$ cat src/rtl/instr_encoder.sv
// MIPS-style instruction encoder feeding a 4-entry write FIFO into instruction memory.
// Define INSTR_ENCODER_JUMP_EN to enable j/jal (kinds 9/10); otherwise they are illegal.
module instr_encoder (
  input  logic        clk,
  input  logic        reset,
  input  logic        req_valid,
  output logic        req_ready,
  input  logic [3:0]  req_kind,
  input  logic [4:0]  req_rs,
  input  logic [4:0]  req_rt,
  input  logic [4:0]  req_rd,
  input  logic [15:0] req_imm,
  input  logic [25:0] req_target,
  input  logic        load_base,
  input  logic [31:0] base_addr,
  output logic        imem_we,
  output logic [31:0] imem_addr,
  output logic [31:0] imem_wdata,
  input  logic        imem_ready,
  output logic        err_illegal,
  output logic [15:0] words_written
);

  logic [31:0] fifo_mem [4];
  logic [1:0]  wr_ptr_reg, rd_ptr_reg;
  logic [2:0]  count_reg, count_next;
  logic        ready_reg, err_reg;
  logic [31:0] addr_reg;
  logic [15:0] written_reg;

  logic [31:0] enc_word;
  logic        enc_legal;
  logic        accept, push, pop;

  always_comb begin
    enc_word  = '0;
    enc_legal = 1'b1;
    case (req_kind)
      4'd0: enc_word = {6'b000000, req_rs, req_rt, req_rd, 5'd0, 6'b100000};
      4'd1: enc_word = {6'b000000, req_rs, req_rt, req_rd, 5'd0, 6'b100010};
      4'd2: enc_word = {6'b000000, req_rs, req_rt, req_rd, 5'd0, 6'b100100};
      4'd3: enc_word = {6'b000000, req_rs, req_rt, req_rd, 5'd0, 6'b100101};
      4'd4: enc_word = {6'b000000, req_rs, req_rt, req_rd, 5'd0, 6'b100110};
      4'd5: enc_word = {6'b000000, req_rs, req_rt, req_rd, 5'd0, 6'b100111};
      4'd6: enc_word = {6'b100011, req_rs, req_rt, req_imm};
      4'd7: enc_word = {6'b101011, req_rs, req_rt, req_imm};
      4'd8: enc_word = {6'b001000, req_rs, req_rt, req_imm};
`ifdef INSTR_ENCODER_JUMP_EN
      4'd9:  enc_word = {6'b000010, req_target};
      4'd10: enc_word = {6'b000011, req_target};
`endif
      default: enc_legal = 1'b0;
    endcase
  end

`ifndef INSTR_ENCODER_JUMP_EN
  logic unused_target;
  assign unused_target = ^req_target;
`endif

  // Illegal kinds are still consumed so the requester never stalls on them.
  assign accept = req_valid & ready_reg;
  assign push   = accept & enc_legal;
  assign pop    = (count_reg != 3'd0) & imem_ready;

  always_comb begin
    count_next = count_reg;
    case ({push, pop})
      2'b10:   count_next = count_reg + 3'd1;
      2'b01:   count_next = count_reg - 3'd1;
      default: count_next = count_reg;
    endcase
  end

  always_ff @(posedge clk) begin
    if (reset) begin
      wr_ptr_reg  <= '0;
      rd_ptr_reg  <= '0;
      count_reg   <= '0;
      ready_reg   <= 1'b1;
      err_reg     <= 1'b0;
      addr_reg    <= '0;
      written_reg <= '0;
    end else begin
      if (push) begin
        fifo_mem[wr_ptr_reg] <= enc_word;
        wr_ptr_reg           <= wr_ptr_reg + 2'd1;
      end
      if (pop) begin
        rd_ptr_reg  <= rd_ptr_reg + 2'd1;
        written_reg <= written_reg + 16'd1;
      end
      count_reg <= count_next;
      // Ready reflects next-cycle occupancy, so a pop while full cannot open it early.
      ready_reg <= (count_next != 3'd4);
      err_reg   <= accept & ~enc_legal;
      if (load_base)
        addr_reg <= base_addr;
      else if (pop)
        addr_reg <= addr_reg + 32'd4;
    end
  end

  assign req_ready     = ready_reg;
  assign imem_we       = (count_reg != 3'd0);
  assign imem_wdata    = (count_reg != 3'd0) ? fifo_mem[rd_ptr_reg] : 32'd0;
  assign imem_addr     = addr_reg;
  assign err_illegal   = err_reg;
  assign words_written = written_reg;

endmodule

$ cat config.mk
export PLATFORM = ihp-sg13g2
export DESIGN_NAME = instr_encoder
export DESIGN_NICKNAME = d
export VERILOG_FILES = /design/src/rtl/instr_encoder.sv
export SDC_FILE = /design/constraint.sdc
export NUM_CORES = 1
export LEC_CHECK = 0
export ABC_CLOCK_PERIOD_IN_PS = 1400
export BUFFER_PORTS_ARGS = -buffer_cell sg13g2_buf_2
export CAP_MARGIN = 15
export CORE_MARGIN = 30
export CORE_UTILIZATION = 40
export DETAILED_ROUTE_END_ITERATION = 8
export SETUP_SLACK_MARGIN = 0.2
export SYNTH_ARGS = -nofsm -noshare
export SYNTH_HDL_FRONTEND = slang
export SYNTH_SLANG_ARGS = --single-unit
$ cat constraint.sdc
create_clock -name clk -period 1.4 [get_ports clk]
set_input_delay 0.07 -clock clk [delete_from_list [all_inputs] [get_ports clk]]
set_output_delay 0.07 -clock clk [all_outputs]
set_load 0.005 [all_outputs]
$ cat ihp-sg13g2_excerpts/config.mk
# From ihp-sg13g2/config.mk (excerpt)
# A value set with ?= is a default, which the design's own settings replace.
export DONT_USE_CELLS += \
sg13g2_lgcp_1 \
sg13g2_sighold \
sg13g2_slgcp_1 \
sg13g2_dfrbp_2
export IO_PLACER_V ?= Metal2
export IO_PLACER_H ?= Metal3
export CORE_MARGIN ?= 17.5
export PLACE_DENSITY ?= 0.65
export MIN_ROUTING_LAYER    ?= Metal2
export MAX_ROUTING_LAYER    ?= Metal5
$ cat ihp-sg13g2_excerpts/tech.lef
# From ihp-sg13g2/lef/sg13g2_tech.lef (excerpt)
LAYER Metal1
  TYPE ROUTING ;
  DIRECTION HORIZONTAL ;
  PITCH 0.42 ;
  WIDTH 0.16 ;
END Metal1
LAYER Metal2
  TYPE ROUTING ;
  DIRECTION VERTICAL ;
  PITCH 0.48 ;
  WIDTH 0.20 ;
END Metal2
LAYER Metal3
  TYPE ROUTING ;
  DIRECTION HORIZONTAL ;
  PITCH 0.42 ;
  WIDTH 0.20 ;
END Metal3
LAYER Metal4
  TYPE ROUTING ;
  DIRECTION VERTICAL ;
  PITCH 0.48 ;
  WIDTH 0.20 ;
END Metal4
LAYER Metal5
  TYPE ROUTING ;
  DIRECTION HORIZONTAL ;
  PITCH 0.42 ;
  WIDTH 0.20 ;
END Metal5
# From ihp-sg13g2/lef/sg13g2_stdcell.lef (excerpt)
SITE CoreSite
  CLASS CORE ;
  SIZE 0.48 BY 3.78 ;
END CoreSite
$ cat ihp-sg13g2_excerpts/setRC.tcl
# From ihp-sg13g2/setRC.tcl (excerpt)
# kohm/um and pF/um, for estimates until the routed wires are extracted.
set_layer_rc -layer Metal2 -resistance 2.53519E-03 -capacitance 1.69121E-04
set_layer_rc -layer Metal3 -resistance 1.54329E-03 -capacitance 1.82832E-04
set_layer_rc -layer Metal4 -resistance 6.31424E-04 -capacitance 1.66454E-04
set_layer_rc -layer Metal5 -resistance 6.84051E-04 -capacitance 8.57431E-05
set_wire_rc -signal -resistance 2.07259E-03 -capacitance 1.73072E-04
set_wire_rc -clock -resistance 2.48603E-03 -capacitance 1.44812E-04
$ cat ihp-sg13g2_excerpts/cells.lib
/* Parts of the Liberty data used for synthesis and timing (excerpt, values as in the source). It
   holds, for a selection of cell families, the type with the most instances after synthesis of run
   1. Some cells of the worst setup path after synthesis of run 1 are included. Some of that path's
   arcs have their delay table, with only the index points near the path's slews and loads. Of an
   arc's conditions, only those that set its delay on the path are kept. Other cells, attributes and
   tables are omitted. */
/* ihp-sg13g2/lib/sg13g2_stdcell_typ_1p20V_25C.lib */
library (sg13g2_stdcell_typ_1p20V_25C) {
  delay_model : table_lookup;
  capacitive_load_unit (1,pf);
  leakage_power_unit : "1pW";
  time_unit : "1ns";
  voltage_unit : "1V";
  input_threshold_pct_fall : 50;
  input_threshold_pct_rise : 50;
  nom_temperature : 25;
  nom_voltage : 1.2;
  output_threshold_pct_fall : 50;
  output_threshold_pct_rise : 50;
  slew_lower_threshold_pct_fall : 20;
  slew_lower_threshold_pct_rise : 20;
  slew_upper_threshold_pct_fall : 80;
  slew_upper_threshold_pct_rise : 80;
  operating_conditions (sg13g2_stdcell_typ_1p20V_25C) {
    process : 1;
    temperature : 25;
    voltage : 1.2;
  }
  lu_table_template (TIMING_DELAY_7x7ds1) {
    variable_1 : input_net_transition;
    variable_2 : total_output_net_capacitance;
  }
  cell (sg13g2_a21o_1) {
    area : 12.7008;
    pin (X) {
      direction : "output";
      function : "((A1*A2)+B1)";
      max_capacitance : 0.3;
      timing () {
        related_pin : "A1";
        timing_sense : positive_unate;
        timing_type : combinational;
        when : "!B1";
        cell_fall (TIMING_DELAY_7x7ds1) {
          index_1 ("0.0186, 0.0966");
          index_2 ("0.001, 0.0234, 0.039");
          values ( \
            "0.0920313, 0.15567, 0.191379", \
            "0.121914, 0.18623, 0.222115" \
          );
        }
      }
    }
    pin (A1) {
      direction : "input";
      capacitance : 0.00271758;
      rise_capacitance : 0.00270998;
      fall_capacitance : 0.00272519;
    }
    pin (A2) {
      direction : "input";
      capacitance : 0.00280734;
      rise_capacitance : 0.00285139;
      fall_capacitance : 0.00276328;
    }
    pin (B1) {
      direction : "input";
      capacitance : 0.00263163;
      rise_capacitance : 0.00269596;
      fall_capacitance : 0.00256731;
    }
  }
  cell (sg13g2_and4_1) {
    area : 14.5152;
    pin (X) {
      direction : "output";
      function : "(A*B*C*D)";
      max_capacitance : 0.3;
      timing () {
        related_pin : "C";
        timing_sense : positive_unate;
        timing_type : combinational;
        cell_rise (TIMING_DELAY_7x7ds1) {
          index_1 ("0.0966, 0.174");
          index_2 ("0.001, 0.0234");
          values ( \
            "0.163985, 0.247489", \
            "0.185561, 0.270213" \
          );
        }
      }
      timing () {
        related_pin : "D";
        timing_sense : positive_unate;
        timing_type : combinational;
        cell_rise (TIMING_DELAY_7x7ds1) {
          index_1 ("0.0186, 0.0966");
          index_2 ("0.001, 0.0234");
          values ( \
            "0.139669, 0.222515", \
            "0.167619, 0.250848" \
          );
        }
      }
    }
    pin (A) {
      direction : "input";
      capacitance : 0.00236977;
      rise_capacitance : 0.0023564;
      fall_capacitance : 0.00238314;
    }
    pin (B) {
      direction : "input";
      capacitance : 0.00249579;
      rise_capacitance : 0.00253026;
      fall_capacitance : 0.00246131;
    }
    pin (C) {
      direction : "input";
      capacitance : 0.00249119;
      rise_capacitance : 0.00253497;
      fall_capacitance : 0.00244741;
    }
    pin (D) {
      direction : "input";
      capacitance : 0.00249915;
      rise_capacitance : 0.00255237;
      fall_capacitance : 0.00244592;
    }
  }
  cell (sg13g2_buf_2) {
    area : 9.072;
    pin (X) {
      direction : "output";
      function : "A";
      max_capacitance : 0.6;
      timing () {
        related_pin : "A";
        timing_sense : positive_unate;
        timing_type : combinational;
        cell_rise (TIMING_DELAY_7x7ds1) {
          index_1 ("0.0186, 0.0966");
          index_2 ("0.001, 0.0468, 0.078");
          values ( \
            "0.0560683, 0.126202, 0.169967", \
            "0.0935084, 0.164723, 0.20844" \
          );
        }
      }
    }
    pin (A) {
      direction : "input";
      capacitance : 0.00261926;
      rise_capacitance : 0.002663;
      fall_capacitance : 0.00257552;
    }
  }
  cell (sg13g2_dfrbpq_1) {
    area : 48.9888;
    cell_leakage_power : 510.516;
    pin (Q) {
      direction : "output";
      function : "IQ";
      max_capacitance : 0.3;
      timing () {
        related_pin : "CLK";
        timing_sense : non_unate;
        timing_type : rising_edge;
        cell_rise (TIMING_DELAY_7x7ds1) {
          index_1 ("0.0186, 0.0966, 0.174");
          index_2 ("0.001, 0.0234, 0.039");
          values ( \
            "0.156312, 0.221556, 0.264872", \
            "0.193883, 0.259702, 0.303134", \
            "0.219552, 0.28525, 0.328671" \
          );
        }
      }
    }
    pin (CLK) {
      direction : "input";
      capacitance : 0.00276968;
      rise_capacitance : 0.00296935;
      fall_capacitance : 0.00253673;
    }
    pin (D) {
      direction : "input";
      capacitance : 0.00141962;
      rise_capacitance : 0.00140953;
      fall_capacitance : 0.00142972;
    }
    pin (RESET_B) {
      direction : "input";
      capacitance : 0.00508666;
      rise_capacitance : 0.00509659;
      fall_capacitance : 0.00507838;
    }
    ff (IQ,IQN) {
      clear : "RESET_B'";
      clocked_on : "CLK";
      next_state : "D";
    }
  }
  cell (sg13g2_nand2_1) {
    area : 7.2576;
    cell_leakage_power : 81.2456;
    pin (Y) {
      direction : "output";
      function : "!(A*B)";
      max_capacitance : 0.3;
    }
    pin (A) {
      direction : "input";
      capacitance : 0.00288593;
      rise_capacitance : 0.00292764;
      fall_capacitance : 0.00284422;
    }
    pin (B) {
      direction : "input";
      capacitance : 0.00297812;
      rise_capacitance : 0.00309603;
      fall_capacitance : 0.0028602;
    }
  }
  cell (sg13g2_nand4_1) {
    area : 10.8864;
    pin (Y) {
      direction : "output";
      function : "!(A*B*C*D)";
      max_capacitance : 0.3;
      timing () {
        related_pin : "D";
        timing_sense : negative_unate;
        timing_type : combinational;
        cell_fall (TIMING_DELAY_7x7ds1) {
          index_1 ("0.0186, 0.0966, 0.174");
          index_2 ("0.001, 0.0234, 0.039");
          values ( \
            "0.0829563, 0.26089, 0.383439", \
            "0.108794, 0.289985, 0.412895", \
            "0.1265, 0.313436, 0.436884" \
          );
        }
      }
    }
    pin (A) {
      direction : "input";
      capacitance : 0.00287103;
      rise_capacitance : 0.00290247;
      fall_capacitance : 0.00283958;
    }
    pin (B) {
      direction : "input";
      capacitance : 0.00301034;
      rise_capacitance : 0.00310698;
      fall_capacitance : 0.00291369;
    }
    pin (C) {
      direction : "input";
      capacitance : 0.00302907;
      rise_capacitance : 0.00313842;
      fall_capacitance : 0.00291972;
    }
    pin (D) {
      direction : "input";
      capacitance : 0.00299934;
      rise_capacitance : 0.00312127;
      fall_capacitance : 0.00287742;
    }
  }
  cell (sg13g2_o21ai_1) {
    area : 9.072;
    cell_leakage_power : 126.64;
    pin (Y) {
      direction : "output";
      function : "!((A1+A2)*B1)";
      max_capacitance : 0.3;
    }
    pin (A1) {
      direction : "input";
      capacitance : 0.00337155;
      rise_capacitance : 0.00346418;
      fall_capacitance : 0.00327892;
    }
    pin (A2) {
      direction : "input";
      capacitance : 0.0033406;
      rise_capacitance : 0.00352754;
      fall_capacitance : 0.00315366;
    }
    pin (B1) {
      direction : "input";
      capacitance : 0.00320963;
      rise_capacitance : 0.00329962;
      fall_capacitance : 0.00311964;
    }
  }
  cell (sg13g2_or2_1) {
    area : 9.072;
    pin (X) {
      direction : "output";
      function : "(A+B)";
      max_capacitance : 0.3;
      timing () {
        related_pin : "B";
        timing_sense : positive_unate;
        timing_type : combinational;
        cell_fall (TIMING_DELAY_7x7ds1) {
          index_1 ("0.0186, 0.0966, 0.174");
          index_2 ("0.001, 0.0234");
          values ( \
            "0.0860163, 0.150795", \
            "0.117977, 0.183621", \
            "0.140645, 0.207804" \
          );
        }
      }
    }
    pin (A) {
      direction : "input";
      capacitance : 0.00246875;
      rise_capacitance : 0.0024593;
      fall_capacitance : 0.00247819;
    }
    pin (B) {
      direction : "input";
      capacitance : 0.00229712;
      rise_capacitance : 0.00234896;
      fall_capacitance : 0.00224527;
    }
  }
}
Yosys cells after proc, flatten, opt, wreduce, memory -nomap -nowiden

Memories as Yosys holds them, arrays and structs flattened. A register that Yosys moved wholly into a read port is not among the register bits.
Index checks and enable logic that the tools add are counted.

Add/sub/neg operators: 6
$mul: 0
Divide/modulo/power cells: 0
Order comparisons: 0
Equal/unequal tests: 11
Shift-type cells: 0
Multiplexer cells: 11
Bitwise operators: 5
Reduce and logical (&&, ||, !) cells: 4

Operator list:

| cell                                                               | count |
|---|---|
| 32-bit case mux with 9 select lines                                | 1 |
| 32-bit 2-to-1 mux                                                  | 3 |
| 32-bit by 3-bit adder with 32-bit output, second input constant    | 1 |
| 16-bit by 1-bit adder with 16-bit output, second input constant    | 1 |
| 4-bit by 3-bit == test with 1-bit output, second input constant    | 4 |
| 9-bit OR reduction                                                 | 1 |
| 4-bit by 2-bit == test with 1-bit output, second input constant    | 2 |
| 3-bit case mux with 2 select lines                                 | 1 |
| 2-bit by 1-bit adder with 2-bit output, second input constant      | 2 |
| 1-bit bitwise AND                                                  | 4 |
| 4-bit by 1-bit == test with 1-bit output, second input constant    | 1 |
| 4-bit == test, second input constant                               | 1 |
| 4-bit zero test                                                    | 1 |
| 1-bit 2-to-1 mux                                                   | 4 |
| 2-bit 2-to-1 mux                                                   | 2 |
| 3-bit by 1-bit adder with 3-bit output, second input constant      | 1 |
| 3-bit != test, second input constant                               | 1 |
| 3-bit nonzero test                                                 | 1 |
| 3-bit by 1-bit subtractor with 3-bit output, second input constant | 1 |
| 2-bit by 1-bit == test with 1-bit output, second input constant    | 1 |
| 2-bit == test, second input constant                               | 1 |
| 2-bit nonzero test                                                 | 1 |
| 1-bit inverter                                                     | 1 |

Bits in registers: 57
Latch bits: 0
RAM bits: 128
ROM bits: 0
Input port bits: 98
Output and inout port bits: 83
Word-level logic and storage cells: 45
Memories: 1

Memories:

| name     | words | width | rd ports | clocked after Yosys merged registers in | write ports | RTL line | text |
|---|---|---|---|---|---|---|---|
| fifo_mem | 4     | 32    | 1        | 1                                       | 1           | 24       | `logic [31:0] fifo_mem [4];` |

Longest topological paths before layout

Gate-level depths: netlist of run 1.

Depth in word-level cells: 7
Mapped depth: 9
Gate-level depth less buffers: 6

Worst setup path before layout of run 1

OpenSTA, ideal clock, no wires.

Path kind: register to register
From: reg written_reg[4] (netlist: words_written[4])
To: reg written_reg[14] (netlist: words_written[14])
Setup time: 119 ps
Data arrival time: 1096 ps
Data required time: 1281 ps
Slack: 185 ps
Cell stages (with the launch flop): 8
Path buffers: 2
Clock period less this slack: 1215 ps
Path through: dfrbpq_1 -> and4_1 -> buf_2 -> and4_1 -> buf_2 -> nand4_1 -> or2_1 -> a21o_1

Word-level cells in the longest chain between the ends: 1

Ends and longest elaborated chain:

| element                                  | RTL line | text |
|---|---|---|
| start, declared                          | 29       | `logic [15:0] written_reg;` |
| start signal, assigned                   | 91       | `written_reg <= written_reg + 16'd1;` |
| 16-bit by 1-bit adder with 16-bit output | 91       |  |

No other way between the ends.
A chain may end at the register's enable or synchronous reset.

Worst setup path in the final report of run 1

From: reg count_reg[2]
To: reg addr_reg[30] (netlist: imem_addr[30])

Word-level cells in the longest chain between the ends: 3

Ends and longest elaborated chain:

| element                             | RTL line | text |
|---|---|---|
| start, declared                     | 26       | `logic [2:0] count_reg, count_next;` |
| start signal, assigned              | 93       | `count_reg <= count_next;` |
| 3-bit nonzero test                  | 64       | `assign pop = (count_reg != 3'd0) & imem_ready;` |
| 1-bit bitwise AND                   | 64       |  |
| 2-bit nonzero test (no source line) | -        |  |
| end signal, assigned                | 98       | `addr_reg <= base_addr;` |
| end signal, assigned                | 100      | `addr_reg <= addr_reg + 32'd4;` |
| end, declared                       | 28       | `logic [31:0] addr_reg;` |

No other way between the ends.

Use of the excerpt's cells after synthesis of run 1

Cells by type:

| cell             | count | area of all instances (um^2) |
|---|---|---|
| dfrbpq_1         | 171   | 8377.1 |
| nand2_1          | 161   | 1168.5 |
| o21ai_1          | 137   | 1242.9 |
| nand4_1          | 18    | 196.0 |
| and4_1           | 13    | 188.7 |
| buf_2            | 13    | 117.9 |
| or2_1            | 7     | 63.5 |
| a21o_1           | 3     | 38.1 |
| other types (29) | 367   | 4651.8 |
| total            | 890   | 16044.4 |

Slew, load and delay along the worst setup path after synthesis of run 1

OpenSTA, ideal clock, no wires.

Path kind: register to register
Clock arrival at the launching flip-flop: 0.0000 ns

Arcs:

| cell     | pins     | edges        | input transition (ns) | fanout | load capacitance (pF) | arc delay (ns) |
|---|---|---|---|---|---|---|
| dfrbpq_1 | CLK -> Q | rise -> rise | 0.0000                | 6      | 0.0221                | 0.2088 |
| and4_1   | C -> X   | rise -> rise | 0.0983                | 1      | 0.0027                | 0.1707 |
| buf_2    | A -> X   | rise -> rise | 0.0381                | 4      | 0.0119                | 0.0821 |
| and4_1   | D -> X   | rise -> rise | 0.0368                | 1      | 0.0027                | 0.1524 |
| buf_2    | A -> X   | rise -> rise | 0.0382                | 4      | 0.0125                | 0.0831 |
| nand4_1  | D -> Y   | rise -> fall | 0.0379                | 3      | 0.0100                | 0.1616 |
| or2_1    | B -> X   | fall -> fall | 0.1516                | 1      | 0.0027                | 0.1392 |
| a21o_1   | A1 -> X  | fall -> fall | 0.0308                | 1      | 0.0014                | 0.0979 |

Data arrival time: 1.0958 ns
Data required time: 1.2811 ns
Slack: 0.1853 ns

==> impl_summary.md, run 1 <==
Global routing
The via count of the first global-routing pass is 7658. For this run the aggregate overflow at the end of global routing stands at 0. The initial antenna violation count came to 0. The global router's overall resource usage is 0.06703. The largest net degree at the start of global routing is 17. The global-route wire length before repair is 53620 µm.

Synth
The cell area that synthesis handed to floorplanning was 16040 µm². Dividing the synthesized area by the synthesized cell count gives 18.03 µm². The fraction of post-synthesis cell area in the top cell type by area is 0.5221.

Ranked by total cell area, the synthesized netlist is headed by sg13g2_dfrbpq_1, sg13g2_o21ai_1, sg13g2_nand2_1. The cell type with the highest aggregate area in the netlist is sg13g2_dfrbpq_1. The count of yosys warnings during synthesis is 1. The post-synthesis instance total is 890. For this run, the register share of the synthesized area comes to 0.5221. The synthesis-stage register bit count is 171. Among all flip-flop cells after synthesis, the most frequent one is sg13g2_dfrbpq_1. The number of distinct library cell variants in the gate-level netlist after synthesis is 37.

Die
The placeable core region is 39250 µm². The die extent in y is 260.3 µm. The floorplan has 52 rows. The initial core utilization is 0.4088. The die is 260.3 µm wide. The overall die area is 67750 µm². During tapcell insertion the tool placed 0 well taps. Pin placement for this block handled about 180 I/O pins.

STA
Setup repair after global routing could not meet its margin everywhere. The clock period could shrink to 1.271 ns. The worst-margin pin slew is 0.3572 ns. The final max-slew violation count is 0. The final hold violation count is 0. Summed over all failing endpoints, the final setup total negative slack is 0 ns. Setup violations remaining at the end of the flow were counted as 0.

The final cycle utilization of the critical path is 0.9078. The timing-limited maximum frequency is 786.8 MHz. The number of max-fanout violations in the final report is 1. Clock skew on the completed layout was measured at 0.007106 ns. The worst pin sits at a relative slew slack of 0.8575. On the final layout, the worst hold slack is 0.05840 ns.

Layout
The flip-flop count of the largest register, all copies and words added is 112. The number of antenna diodes in the final layout is 0. In the layout the commonest cells are sg13g2_buf_2, sg13g2_tiehi, sg13g2_dfrbpq_1. The most common cell after layout, fill and taps aside is sg13g2_buf_2.

Ranked by flip-flop count, first place goes to fifo_mem. The multi-input combinational cell area is slightly below 7000 µm². Counting the fill cells in the layout gives 2105.

The sequential cells in the finished layout cover a total of roughly 8400 µm². The share of post-route cells with drive strength above 1 is 0.2227. The number of nets in the layout is 1490.

With fillers left out, the area of the finished cells amounts to 22150 µm². The final core area utilization is 0.5644. The synthesis-to-layout area growth is 38.08%.

Critical path
The worst reg2reg path startpoint is count_reg[2]. The most frequent cell on the critical path is sg13g2_nor3_2. Together, buffers and inverters on the worst path number 4.

The cell class contributing the biggest share of worst-path delay is simple AND/OR/NAND/NOR gates. The arrival time of data at the critical path endpoint is about 1.5 ns. The critical path's slowest cell is sg13g2_or3_2. The critical path is of the reg -> reg type. The maximum single-stage delay on the critical path is 0.25 ns. The endpoint class of the critical path is a flip-flop. At the worst endpoint, the required time is 1.65 ns. In this run the worst setup path begins at count_reg[2]. Along the worst path, the maximum fanout reaches 6. The signal on the critical path passes through nor3_2 -> inv_4 -> buf_8 -> nand4_1 -> buf_4 -> or3_2 -> buf_1 -> nor3_2 -> nor4_2. The worst setup path is launched from a flip-flop.

Power and ir drop
In this run the power density over the cells is 620.4 nW/µm². The leakage power total is 1.225 µW. The worst vdd rail ir drop is 14190 µV.

Place
The placed instances occupy a cell area of 18790 µm². The congestion estimate from routability-driven global placement came to 0.5434. Port buffering added ~150 buffers.

The total half-perimeter wirelength after legalization and detailed placement is 26600 µm.

Run status
The final reports fail on fanout limit. The flow ran to the end, but the final reports show violations.

Route
After detailed routing, the number of vias per cell comes to roughly 5.4. The wire length on Metal2 is 19940 µm. The wire length per cell is between 20 and 30 µm. The violation count after the first detailed-routing iteration is 389. Routed signal wires occupy layers up through Metal5.

The amount of wire on Metal4 after detailed routing is 609 µm. For this block, the routed nets add up to 35470 µm of wire. The remaining number of nets flagged by the antenna check after routing is 0. The routed wire length on Metal3 is 14910 µm. In the routed design, unresolved DRC markers number 0. For this run, the detailed router's first-pass iteration total came to 4. Detailed routing inserted a total of roughly 7600 vias.

Hold path
The worst hold path begins at req_imm[1]. The class of the worst hold path is in -> reg.

Clocking
The clock tree synthesis step divided the H-tree into 5 levels. The clock input transition at the sequential cells of the worst setup and hold paths is 0.03 ns. At the later pin of the worst-skew pair, clock insertion delay measures 0.37 ns. For this design, the sink count on the clock tree is 171. TritonCTS built the clock tree. The clock tree root driver cell is sg13g2_buf_8. Buffers inserted during clock tree synthesis total 49. The maximum root-to-sink buffer count is 3.

Flow run
The total of max-cap violations is 0.
==> layer usage <==
metal,track usage,vias to the layer above
Metal1,-,4073
Metal2,0.1724,3436
Metal3,0.1024,107
Metal4,0.0006893,2
Metal5,0,-
==> cell type report <==
cell class	instances	area share
Timing Repair Buffer	363	0.1840
Sequential cell	171	0.3789
Clock inverter	11	0.002703
Tie cell	173	0.05667
Multi-Input combinational cell	616	0.3052
Clock buffer	49	0.06790
Inverter	18	0.004668
==> metrics by stage <==
stage	instances	setup WS (ns)	power, µW
3_5_place_dp	1252	0.001042	8502
5_1_grt	1401	0.04815	14200
3_3_place_gp	1252	0.04153	8476
2_1_floorplan	1061	0.2077	8114
4_1_cts	1386	0.1151	13780
6_report	1401	0.1291	13740
==> report_power, final <==
part / switching [µW] / internal (µW) / total (µW)
combinational: 596 / 702 / 1300
clock: 1650 / 3410 / 5070
sequential: 161 / 7220 / 7380
total: 2410 / 11300 / 13700
==> path summary, 6_finish.rpt <==
kind / end / slack, ns / cells after the start
min reg2reg: fifo_mem[0][21] / 0.28 / 2
min: fifo_mem[0][1] / 0.06 / 3
max reg2reg: imem_addr[30] / 0.13 / 9
max: imem_addr[30] / 0.13 / 9
==> logic make-up after synthesis <==
| kind of cell | count (synthesis) | share of synthesized area |
|---|---|---|
| other | 2 | 0.0009047 |
| and+or+nand+nor | 353 | 0.1929 |
| muxes | 34 | 0.07328 |
| AOI/OAI and AO/OA | 191 | 0.1116 |
| buffers and inverters | 101 | 0.06480 |
| DFF | 171 | 0.5221 |
| xor gates and xnor gates | 38 | 0.03438 |
==> synthesized netlist by cell type (7+ instances only) <==
| library cell | count |
|---|---|
| sg13g2_a21oi_1 | 37 |
| sg13g2_a22oi_1 | 8 |
| sg13g2_and2_1 | 36 |
| sg13g2_and4_1 | 13 |
| sg13g2_buf_1 | 31 |
| sg13g2_buf_2 | 13 |
| sg13g2_buf_4 | 36 |
| sg13g2_dfrbpq_1 | 171 |
| sg13g2_inv_1 | 17 |
| sg13g2_mux4_1 | 28 |
| sg13g2_nand2_1 | 161 |
| sg13g2_nand3_1 | 24 |
| sg13g2_nand4_1 | 18 |
| sg13g2_nor2_1 | 46 |
| sg13g2_nor3_1 | 12 |
| sg13g2_nor4_1 | 8 |
| sg13g2_o21ai_1 | 137 |
| sg13g2_or2_1 | 7 |
| sg13g2_xnor2_1 | 23 |
| sg13g2_xor2_1 | 15 |
==> what timing repair did <==
action | 4_1_cts | 5_1_grt
endpoints found under the hold margin | 103 | 0
resized for setup | 50 | 43
hold buffers | 55 | 0
endpoints found under the setup margin | 157 | 135
pin swaps | 30 | 36
setup buffers | 19 | 15
==> worst reg2reg max path, stage delays in order (launching register included) <==
cell and delay [ns]:
sg13g2_dfrbpq_1 0.19, sg13g2_nor3_2 0.06, sg13g2_inv_4 0.05, sg13g2_buf_8 0.08
sg13g2_nand4_1 0.12, sg13g2_buf_4 0.14, sg13g2_or3_2 0.25, sg13g2_buf_1 0.10
sg13g2_nor3_2 0.11, sg13g2_nor4_2 0.06
(Power assumes the default switching activity.)
==> run 2, diff against run 1 <==
--- a/config.mk
+++ b/config.mk
@@ -5,6 +5,7 @@
 export SDC_FILE = /design/constraint.sdc
 export NUM_CORES = 1
 export LEC_CHECK = 0
+export ABC_AREA = 1
 export ABC_CLOCK_PERIOD_IN_PS = 1400
 export BUFFER_PORTS_ARGS = -buffer_cell sg13g2_buf_2
 export CAP_MARGIN = 15
==> run 2 against run 1 <==
  * The flow finishes with violations (fanout limit, setup timing)
  * First-iteration DRC count up 13%
  * Power up 37%
  * Core utilization is 11 points higher
  * Critical path depth up 8
  * Area after synthesis down 4.6%
  * Sequential share of layout area shrank 4.7 points
  * Design area is 14% higher
  * Clock power hardly changed
  * Count of clock-buffer cells in the layout unchanged
  * Register-to-register slack lost 0.73 ns
  * Fmax is 36% lower
  * Critical path type unchanged
  * Highest routed layer is now Metal4
==> impl_summary.md, run 2 <==
Run status
Outcome: finished with violations (unchanged). Violations in the final reports: fanout limit, setup timing (was fanout limit).

Critical path
The arrival time of data at the critical path endpoint came to 2.24 ns (was 1.52 ns). The cell class contributing the biggest share of worst-path delay is simple AND/OR/NAND/NOR gates (unchanged). The endpoint class of the critical path is a flip-flop (unchanged). The buffer and inverter count on the worst path came to 3 (was 4). The classification of the worst setup path is reg -> reg (unchanged). The largest driver fanout on the critical path is 3 (was 6). Crit-path cells: inv_8 -> nor3_2 -> nand4_1 -> nor3_2 -> nand4_1 -> nor3_2 -> nand4_1 -> nor3_2 -> nand4_1 -> buf_2 -> nor2_2 -> nand2_2 -> nor2_2 -> buf_1 -> nand2_1 -> nand3_1 -> a21oi_2 (was nor3_2 -> inv_4 -> buf_8 -> nand4_1 -> buf_4 -> or3_2 -> buf_1 -> nor3_2 -> nor4_2). The critical path's slowest cell is sg13g2_dfrbpq_2 (was sg13g2_or3_2). The startpoint type of the worst setup path is a flip-flop (unchanged). The data required time at the worst endpoint is 1.64 ns (was 1.65 ns). The maximum single-stage delay on the critical path was 0.21 ns (was 0.25 ns).

Synth
The post-synthesis instance total is 988 (was 890). The number of distinct library cell variants in the gate-level netlist after synthesis came to 31 (was 37). The basic-gate share of the synthesized area counting and, or, nand and nor cells is 0.1608 (was 0.1929). The cell type with the highest aggregate area in the netlist is sg13g2_dfrbpq_1 (unchanged). The synthesis-stage register bit count came to 171 (unchanged). The count of yosys warnings during synthesis came to 1 (unchanged). The compound-cell area share of the yosys netlist came to 0.1868 (was 0.1116). List of most frequent post-synthesis cells: sg13g2_dfrbpq_1, sg13g2_a21oi_1, sg13g2_inv_1 (was sg13g2_dfrbpq_1, sg13g2_nand2_1, sg13g2_o21ai_1). The fraction of post-synthesis cell area in the top cell type by area came to 0.5471 (was 0.5221). The post-synthesis area per instance is 15.50 µm² (was 18.03 µm²). The sequential-to-total area share from yosys stat is 0.5471 (was 0.5221). Cell types occupying the most area after synthesis: sg13g2_dfrbpq_1, sg13g2_a21oi_1, sg13g2_o21ai_1 (was sg13g2_dfrbpq_1, sg13g2_o21ai_1, sg13g2_nand2_1). The prevailing post-synth register cell was sg13g2_dfrbpq_1 (unchanged).

The post-synthesis mux area share is 0.02488 (was 0.07328). The post-synthesis instance area is 15310 µm² (was 16040 µm²). The most common cell in the synthesized netlist is sg13g2_dfrbpq_1 (unchanged).

The dominant combinational cell family by area after synthesis is compound AO/OA/AOI/OAI gates (was simple AND/OR/NAND/NOR gates). The xor/xnor cell area share of the yosys netlist is 0.005688 (was 0.03438).

Flow run
The total of max-cap violations came to 0 (unchanged).

Power and ir drop
The part of the total power dissipated in combinational logic came to 0.286 (was 0.094). The net switching power is 4464 µW (was 2409 µW). The clock power share is 0.270 (was 0.369). The power per unit of standard cell area was 742.0 nW/µm² (was 620.4 nW/µm²). The leakage power total is 1.022 µW (was 1.225 µW). The total chip power is 18790 µW (was 13740 µW). The share of total power in sequential cells was 0.444 (was 0.537). The worst vdd rail ir drop is 22070 µV (was 14190 µV). The share of total power consumed by net switching is 0.2376 (was 0.1753).

The internal power came to 14320 µW (was 11330 µW).

Clocking
The maximum root-to-sink buffer count came to 3 (unchanged). The total number of clock tree sinks is 171 (unchanged). The clock tree root driver cell is sg13g2_buf_8 (unchanged). The clock input transition at the sequential cells of the worst setup and hold paths came to 0.03 ns (about the same). The TritonCTS clock tree was done (unchanged).

The total clock buffers created by CTS came to 49 (unchanged). The CTS H-tree depth is 5 (unchanged). The clock latency on the worst-skew pair is 0.38 ns (was 0.37 ns).

Layout
The final antenna diode count came to 0 (unchanged). The share of post-route cells with drive strength above 1 is 0.3362 (was 0.2227). The synthesis-to-layout area growth came to 65.36% (was 38.08%).

Highest-count cells in the layout ignoring fill and taps: sg13g2_buf_2, sg13g2_tiehi, sg13g2_dfrbpq_1 (unchanged). The register name with the most flops was fifo_mem (unchanged). The number of nets in the layout is 1725 (was 1490). The final instance area is 25320 µm² (was 22150 µm²).

The most common cell after layout, fill and taps aside is sg13g2_buf_2 (unchanged). The flip-flop count of the largest register, all copies and words added is 112 (unchanged).

Global routing
The initial antenna violation count is 0 (unchanged). The via count of the first global-routing pass was 8640 (was 7658). The global router's overall resource usage is 0.07537 (was 0.06703).

The total global routing overflow was 0 (unchanged). The largest net degree at the start of global routing was 17 (unchanged). The global-route wire length before repair is 57550 µm (was 53620 µm).

Route
The remaining number of nets flagged by the antenna check after routing is 0 (unchanged). The count of vias placed by the detailed router is 8570 (was 7618). The wire length per cell is 24.28 µm (was 25.32 µm). The violation count after the first detailed-routing iteration is 440 (was 389). The DRC violation count after routing is 0 (unchanged).

The wire length after detailed routing is 39730 µm (was 35470 µm). The first-pass iteration count of the detailed router came to 4 (unchanged). The detailed-route vias per instance is 5.238 (was 5.438).

Die
The count of inserted tapcells is 0 (unchanged). The site row count is 51 (was 52). The die extent in y is 255.7 µm (was 260.3 µm). The top-level port count is 181 (unchanged).

The die outline width is 255.7 µm (was 260.3 µm). The placeable core region is 37660 µm² (was 39250 µm²). The overall die area is 65360 µm² (was 67750 µm²). The initial core utilization is 0.4066 (was 0.4088).

STA
The setup skew after layout is 0.02432 ns (was 0.007106 ns). The worst hold slack across all endpoints was 0.02726 ns (was 0.05840 ns). The final period demand of the worst path is 1.998 ns (was 1.271 ns). The tightest slew margin relative to the limit is 0.8625 (was 0.8575). RSZ-0062 raised after global routing: true (unchanged).

The number of max-fanout violations in the final report is 1 (unchanged). The total setup violations reported at the end of the flow is 51 (was 0). The worst-margin pin slew is 0.3448 ns (was 0.3572 ns). The final max-slew violation count was 0 (unchanged).

The timing-limited maximum frequency is 500.5 MHz (was 786.8 MHz). The final worst slack came to -0.5981 ns (was 0.1291 ns). The final hold violation count is 0 (unchanged). The final cycle utilization of the critical path is 1.427 (was 0.9078).

Hold path
The class of the worst hold path is in -> reg (unchanged).

Place
The placer's final routability congestion estimate came to 0.5642 (was 0.5434). The quantity of I/O buffers inserted on ports is 152 (unchanged). The total half-perimeter wirelength after legalization and detailed placement is 28000 µm (was 26600 µm). The placement-stage cell area is 19300 µm² (was 18790 µm²).
## run 2: cell types whose count changed after synthesis, moves of 32 or more
| cell | before | now |
|---|---|---|
| sg13g2_inv_1 | 17 | 116 |
| sg13g2_buf_1 | 31 | 63 |
| sg13g2_nand2_1 | 161 | 102 |
| sg13g2_a21oi_1 | 37 | 159 |
| sg13g2_buf_4 | 36 | 0 |
| sg13g2_and2_1 | 36 | 4 |
| sg13g2_nor2_1 | 46 | 86 |
## run 2: power groups by stage
stage	Sequential [µW]	Clock [µW]	Combinational, µW
6_report	8350	5080	5370
3_5_place_dp	8340	0	3180
5_1_grt	8410	5350	5810
3_3_place_gp	8320	0	3120
2_1_floorplan	8250	0	1770
4_1_cts	8290	5090	4570
## run 2: final timing paths
| path | slack [ns] | cells after the start | end | from |
|---|---|---|---|---|
| max | -0.60 | 17 | imem_addr[29] | imem_addr[4] |
| min | 0.03 | 4 | fifo_mem[1][10] | req_imm[10] |
| max reg2reg | -0.60 | 17 | imem_addr[29] | imem_addr[4] |
| min reg2reg | 0.29 | 2 | fifo_mem[2][19] | fifo_mem[2][19] |
## run 2: cells by family (layout without fill, tap and decap cells)
group,count (synthesis),count (layout)
compound gates,306,306
buf+inv,181,658
xor+xnor,6,6
other cells,2,173
flops,171,171
mux,21,21
simple gates,301,301
## run 2: area by class of cell
class                      instances  area (µm²)
fill                            1721       12340
sequential                       171        8392
timing repair buffer             481        6764
multi-input combinational        634        6624
clock buffer                      49        1504
tie                              173        1256
inverter                         117       722.1
clock inverter                    11       59.88
## run 2: routing by layer
layer	global-route usage	vias up	wire length, µm
Metal1	-	4554	-
Metal2	0.1839	3879	21840
Metal3	0.1232	137	17210
Metal4	0.0001980	0	686
Metal5	0	-	0
## run 2: repair_timing
| item | in CTS | in global routing |
|---|---|---|
| hold endpoints to repair | 89 | 0 |
| setup buffers | 67 | 31 |
| setup endpoints to repair | 89 | 191 |
| hold buffers | 49 | 0 |
| pin swaps | 31 | 30 |
| gates cloned | 0 | 0 |
| resized for setup | 160 | 233 |
## run 2: worst register-to-register path: stages (launching register included)
cell             delay, ns
sg13g2_dfrbpq_2       0.21
sg13g2_inv_8          0.03
sg13g2_nor3_2         0.10
sg13g2_nand4_1        0.18
sg13g2_nor3_2         0.11
sg13g2_nand4_1        0.16
sg13g2_nor3_2         0.11
sg13g2_nand4_1        0.16
sg13g2_nor3_2         0.11
sg13g2_nand4_1        0.11
sg13g2_buf_2          0.12
sg13g2_nor2_2         0.08
sg13g2_nand2_2        0.06
sg13g2_nor2_2         0.08
sg13g2_buf_1          0.08
sg13g2_nand2_1        0.04
sg13g2_nand3_1        0.05
sg13g2_a21oi_2        0.05
## run 2: stage by stage
step	util	instances	TNS [ns]	setup slack, ns
CTS	0.6129	1605	-9.609	-0.5926
floorplan	-	1159	-6.481	-0.6660
finish	0.6724	1636	-13.09	-0.5981
global route	0.6724	1636	-23.98	-0.8595
global placement	0.5125	1429	-5.255	-0.5185
detailed placement	0.5125	1429	-7.310	-0.5808
==> run 3, diff against run 2 <==
--- a/config.mk
+++ b/config.mk
@@ -7,11 +7,12 @@
 export LEC_CHECK = 0
 export ABC_AREA = 1
 export ABC_CLOCK_PERIOD_IN_PS = 1400
-export BUFFER_PORTS_ARGS = -buffer_cell sg13g2_buf_2
 export CAP_MARGIN = 15
 export CORE_MARGIN = 30
 export CORE_UTILIZATION = 40
+export CTS_BUF_LIST = sg13g2_buf_8
 export DETAILED_ROUTE_END_ITERATION = 8
+export DONT_BUFFER_PORTS = 1
 export SETUP_SLACK_MARGIN = 0.2
 export SYNTH_ARGS = -nofsm -noshare
 export SYNTH_HDL_FRONTEND = slang
==> run 3 against run 2 <==
  * The flow finishes with violations (hold timing, fanout limit, setup timing)
  * Sequential power decreased by 0.5%
  * Clock power decreased by 19%
  * Non-clock buffer count decreased by 174
  * Critical endpoint unchanged
==> impl_summary.md, run 3 (synthesis gave the netlist of run 2 again) <==
STA
The final period demand of the worst path is 2.024 ns (was 1.998 ns). The worst-margin pin slew was 0.3382 ns (was 0.3448 ns). The final cycle utilization of the critical path is 1.446 (was 1.427). The worst hold slack across all endpoints is -0.07046 ns (was 0.02726 ns). The setup skew after layout was 0.005931 ns (was 0.02432 ns).

The tightest slew margin relative to the limit is 0.8651 (was 0.8625). The number of max-fanout violations in the final report is 2 (was 1). The final hold violation count is 22 (was 0). The final max-slew violation count is 0 (unchanged). The final worst slack was -0.6245 ns (was -0.5981 ns). The total setup violations reported at the end of the flow is 25 (was 51). RSZ-0062 raised after global routing: true (unchanged). The timing-limited maximum frequency is 494.0 MHz (was 500.5 MHz).

Route
The routed wire length on Metal3 is 16310 µm (was 17210 µm). The violation count after the first detailed-routing iteration is 350 (was 440). The first-pass iteration count of the detailed router is 4 (unchanged).

The remaining number of nets flagged by the antenna check after routing is 0 (unchanged). The amount of wire on Metal4 after detailed routing is 673 µm (was 686 µm). The wire length per cell is 24.96 µm (was 24.28 µm). The wire length on Metal2 is 19540 µm (was 21840 µm). The detailed-route vias per instance came to 5.347 (was 5.238). The wire length after detailed routing is 36520 µm (was 39730 µm). The DRC violation count after routing is 0 (unchanged).

The count of vias placed by the detailed router came to 7823 (was 8570).

Critical path
The worst reg2reg path startpoint was imem_addr[4] (unchanged). The cell class contributing the biggest share of worst-path delay is simple AND/OR/NAND/NOR gates (unchanged). The start point of the critical path is imem_addr[4] (unchanged). The largest driver fanout on the critical path is 3 (unchanged).

The data required time at the worst endpoint is 1.59 ns (was 1.64 ns). The buffer and inverter count on the worst path is 3 (unchanged). The instance count on the critical path is 17 (unchanged). The classification of the worst setup path is reg -> reg (unchanged). The slack of the worst reg-to-reg path is -0.62 ns (was -0.60 ns). The terminus of the critical flop-to-flop path is imem_addr[29] (unchanged). The arrival time of data at the critical path endpoint is 2.21 ns (was 2.24 ns). The destination of the critical timing path is imem_addr[29] (unchanged). The logic depth of the worst register-to-register path came to 17 (unchanged). The endpoint class of the critical path was a flip-flop (unchanged).

Crit-path cells: inv_8 -> nor3_2 -> nand4_1 -> nor3_2 -> nand4_1 -> nor3_2 -> nand4_1 -> nor3_2 -> nand4_1 -> buf_2 -> nor2_2 -> nand2_2 -> nor2_2 -> buf_1 -> nand2_1 -> nand3_1 -> a21oi_2 (unchanged). The maximum single-stage delay on the critical path is 0.21 ns (about the same). The critical path's slowest cell is sg13g2_dfrbpq_2 (unchanged). The startpoint type of the worst setup path is a flip-flop (unchanged).

Layout
The final antenna diode count came to 0 (unchanged). The share of post-route cells with drive strength above 1 is 0.2276 (was 0.3362). The register name with the most flops is fifo_mem (unchanged).

The most common cell after layout, fill and taps aside was sg13g2_tiehi (was sg13g2_buf_2). The number of filler instances in the final layout was 1998 (was 1721). Highest-count cells in the layout ignoring fill and taps: sg13g2_tiehi, sg13g2_dfrbpq_1, sg13g2_buf_1 (was sg13g2_buf_2, sg13g2_tiehi, sg13g2_dfrbpq_1).

The area used by sequential logic in the layout was 8390 µm² (was 8392 µm²). The flip-flop count of the largest register, all copies and words added is 112 (unchanged). The final instance area came to 22240 µm² (was 25320 µm²). The synthesis-to-layout area growth came to 45.25% (was 65.36%).

The number of nets in the layout was 1551 (was 1725). The final core area utilization is 0.5906 (was 0.6724). The multi-input combinational cell area is 6405 µm² (was 6624 µm²).

Place
The total half-perimeter wirelength after legalization and detailed placement is 25730 µm (was 28000 µm). The quantity of I/O buffers inserted on ports is 0 (was 152). The placement-stage cell area was 17580 µm² (was 19300 µm²). The placer's final routability congestion estimate was 0.5646 (was 0.5642).

Clocking
The total clock buffers created by CTS is 49 (unchanged). The CTS H-tree depth is 5 (unchanged). The maximum root-to-sink buffer count came to 3 (unchanged). The clock latency on the worst-skew pair is 0.31 ns (was 0.38 ns).

The TritonCTS clock tree is done (unchanged). The clock tree root driver cell is sg13g2_buf_8 (unchanged). The clock input transition at the sequential cells of the worst setup and hold paths is 0.03 ns (about the same). The total number of clock tree sinks was 171 (unchanged).

Global routing
The initial antenna violation count is 0 (unchanged). The via count of the first global-routing pass is 7731 (was 8640). The global-route wire length before repair is 52800 µm (was 57550 µm). The total global routing overflow is 0 (unchanged). The global router's overall resource usage came to 0.06996 (was 0.07537). The largest net degree at the start of global routing is 47 (was 17).

Hold path
The class of the worst hold path is in -> reg (unchanged).

Power and ir drop
The worst vdd rail ir drop is 11690 µV (was 22070 µV). The power per unit of standard cell area is 758.7 nW/µm² (was 742.0 nW/µm²). The leakage power total is 1.131 µW (was 1.022 µW).

The total chip power came to 16880 µW (was 18790 µW).

Die
The site row count is 51 (unchanged). The initial core utilization is 0.4066 (unchanged). The placeable core region is 37660 µm² (unchanged). The top-level port count is 181 (unchanged). The count of inserted tapcells is 0 (unchanged).

The overall die area came to 65360 µm² (unchanged). The die extent in y was 255.7 µm (unchanged). The die outline width came to 255.7 µm (unchanged).

Run status
Violations in the final reports: hold timing, fanout limit, setup timing (was fanout limit, setup timing). Outcome: finished with violations (unchanged).

Flow run
The total of max-cap violations came to 0 (unchanged).
[run 3: changes by cell type in the layout (fill, tap and decap cells not counted), sizes merged]
cell,before,now
buf,481,303
dlygate4sd3,49,53
inv,128,129
[run 3: layout make-up]
| cell class | instances | share of cell area |
|---|---|---|
| timing repair buffer | 307 | 0.1914 |
| inverter | 117 | 0.03214 |
| sequential | 171 | 0.3772 |
| clock buffer | 49 | 0.05196 |
| multi-input combinational | 634 | 0.2880 |
| clock inverter | 12 | 0.002937 |
| tie | 173 | 0.05645 |
[run 3: report_power, final]
part	switching [µW]	total [µW]	internal (µW)
clock	1510	4100	2590
combinational	2180	4460	2290
sequential	348	8310	7960
total	4030	16900	12800
[run 3: worst min-delay path by stage]
stage                  from                end  slack, ns  cells past startpoint
3_5_place_dp          reset  words_written[14]       0.15                      1
6_report          load_base      imem_addr[16]      -0.07                      2
4_1_cts               reset  words_written[14]      -0.18                      1
3_3_place_gp          reset  words_written[13]       0.15                      1
2_1_floorplan  base_addr[0]       imem_addr[0]       0.17                      2
5_1_grt           load_base      imem_addr[16]      -0.08                      2
[run 3: what timing repair did]
| action | in CTS | in global routing |
|---|---|---|
| pin swaps | 21 | 41 |
| hold endpoints to repair | 107 | 43 |
| hold buffers | 31 | 25 |
| setup buffers | 56 | 34 |
| setup endpoints to repair | 148 | 176 |
| resized for setup | 113 | 178 |
[run 3: worst register-to-register path, stage by stage (launching register included)]
cell	delay (ns)
sg13g2_dfrbpq_2	0.21
sg13g2_inv_8	0.03
sg13g2_nor3_2	0.10
sg13g2_nand4_1	0.17
sg13g2_nor3_2	0.11
sg13g2_nand4_1	0.16
sg13g2_nor3_2	0.12
sg13g2_nand4_1	0.15
sg13g2_nor3_2	0.12
sg13g2_nand4_1	0.13
sg13g2_buf_2	0.13
sg13g2_nor2_2	0.07
sg13g2_nand2_2	0.07
sg13g2_nor2_2	0.10
sg13g2_buf_1	0.09
sg13g2_nand2_1	0.04
sg13g2_nand3_1	0.06
sg13g2_a21oi_2	0.05
[run 3: per-stage QoR]
stage          hold slack (ns)  worst slack [ns]  setup TNS (ns)  std cells
2_1_floorplan           0.1742           -0.6660          -6.481       1159
3_3_place_gp            0.1539           -0.5095          -7.109       1257
3_5_place_dp            0.1528           -0.5713          -9.333       1257
4_1_cts                -0.1835           -0.5543          -7.795       1405
5_1_grt               -0.08480           -0.8013          -13.29       1463
6_report              -0.07046           -0.6245          -9.159       1463
[run 3: layer usage]
metal | up-vias | GRT usage | part of all wire
Metal1 | 4194 | - | -
Metal2 | 3522 | 0.1661 | 0.53
Metal3 | 107 | 0.1181 | 0.45
Metal4 | 0 | 0 | 0.018
Metal5 | - | 0 | 0
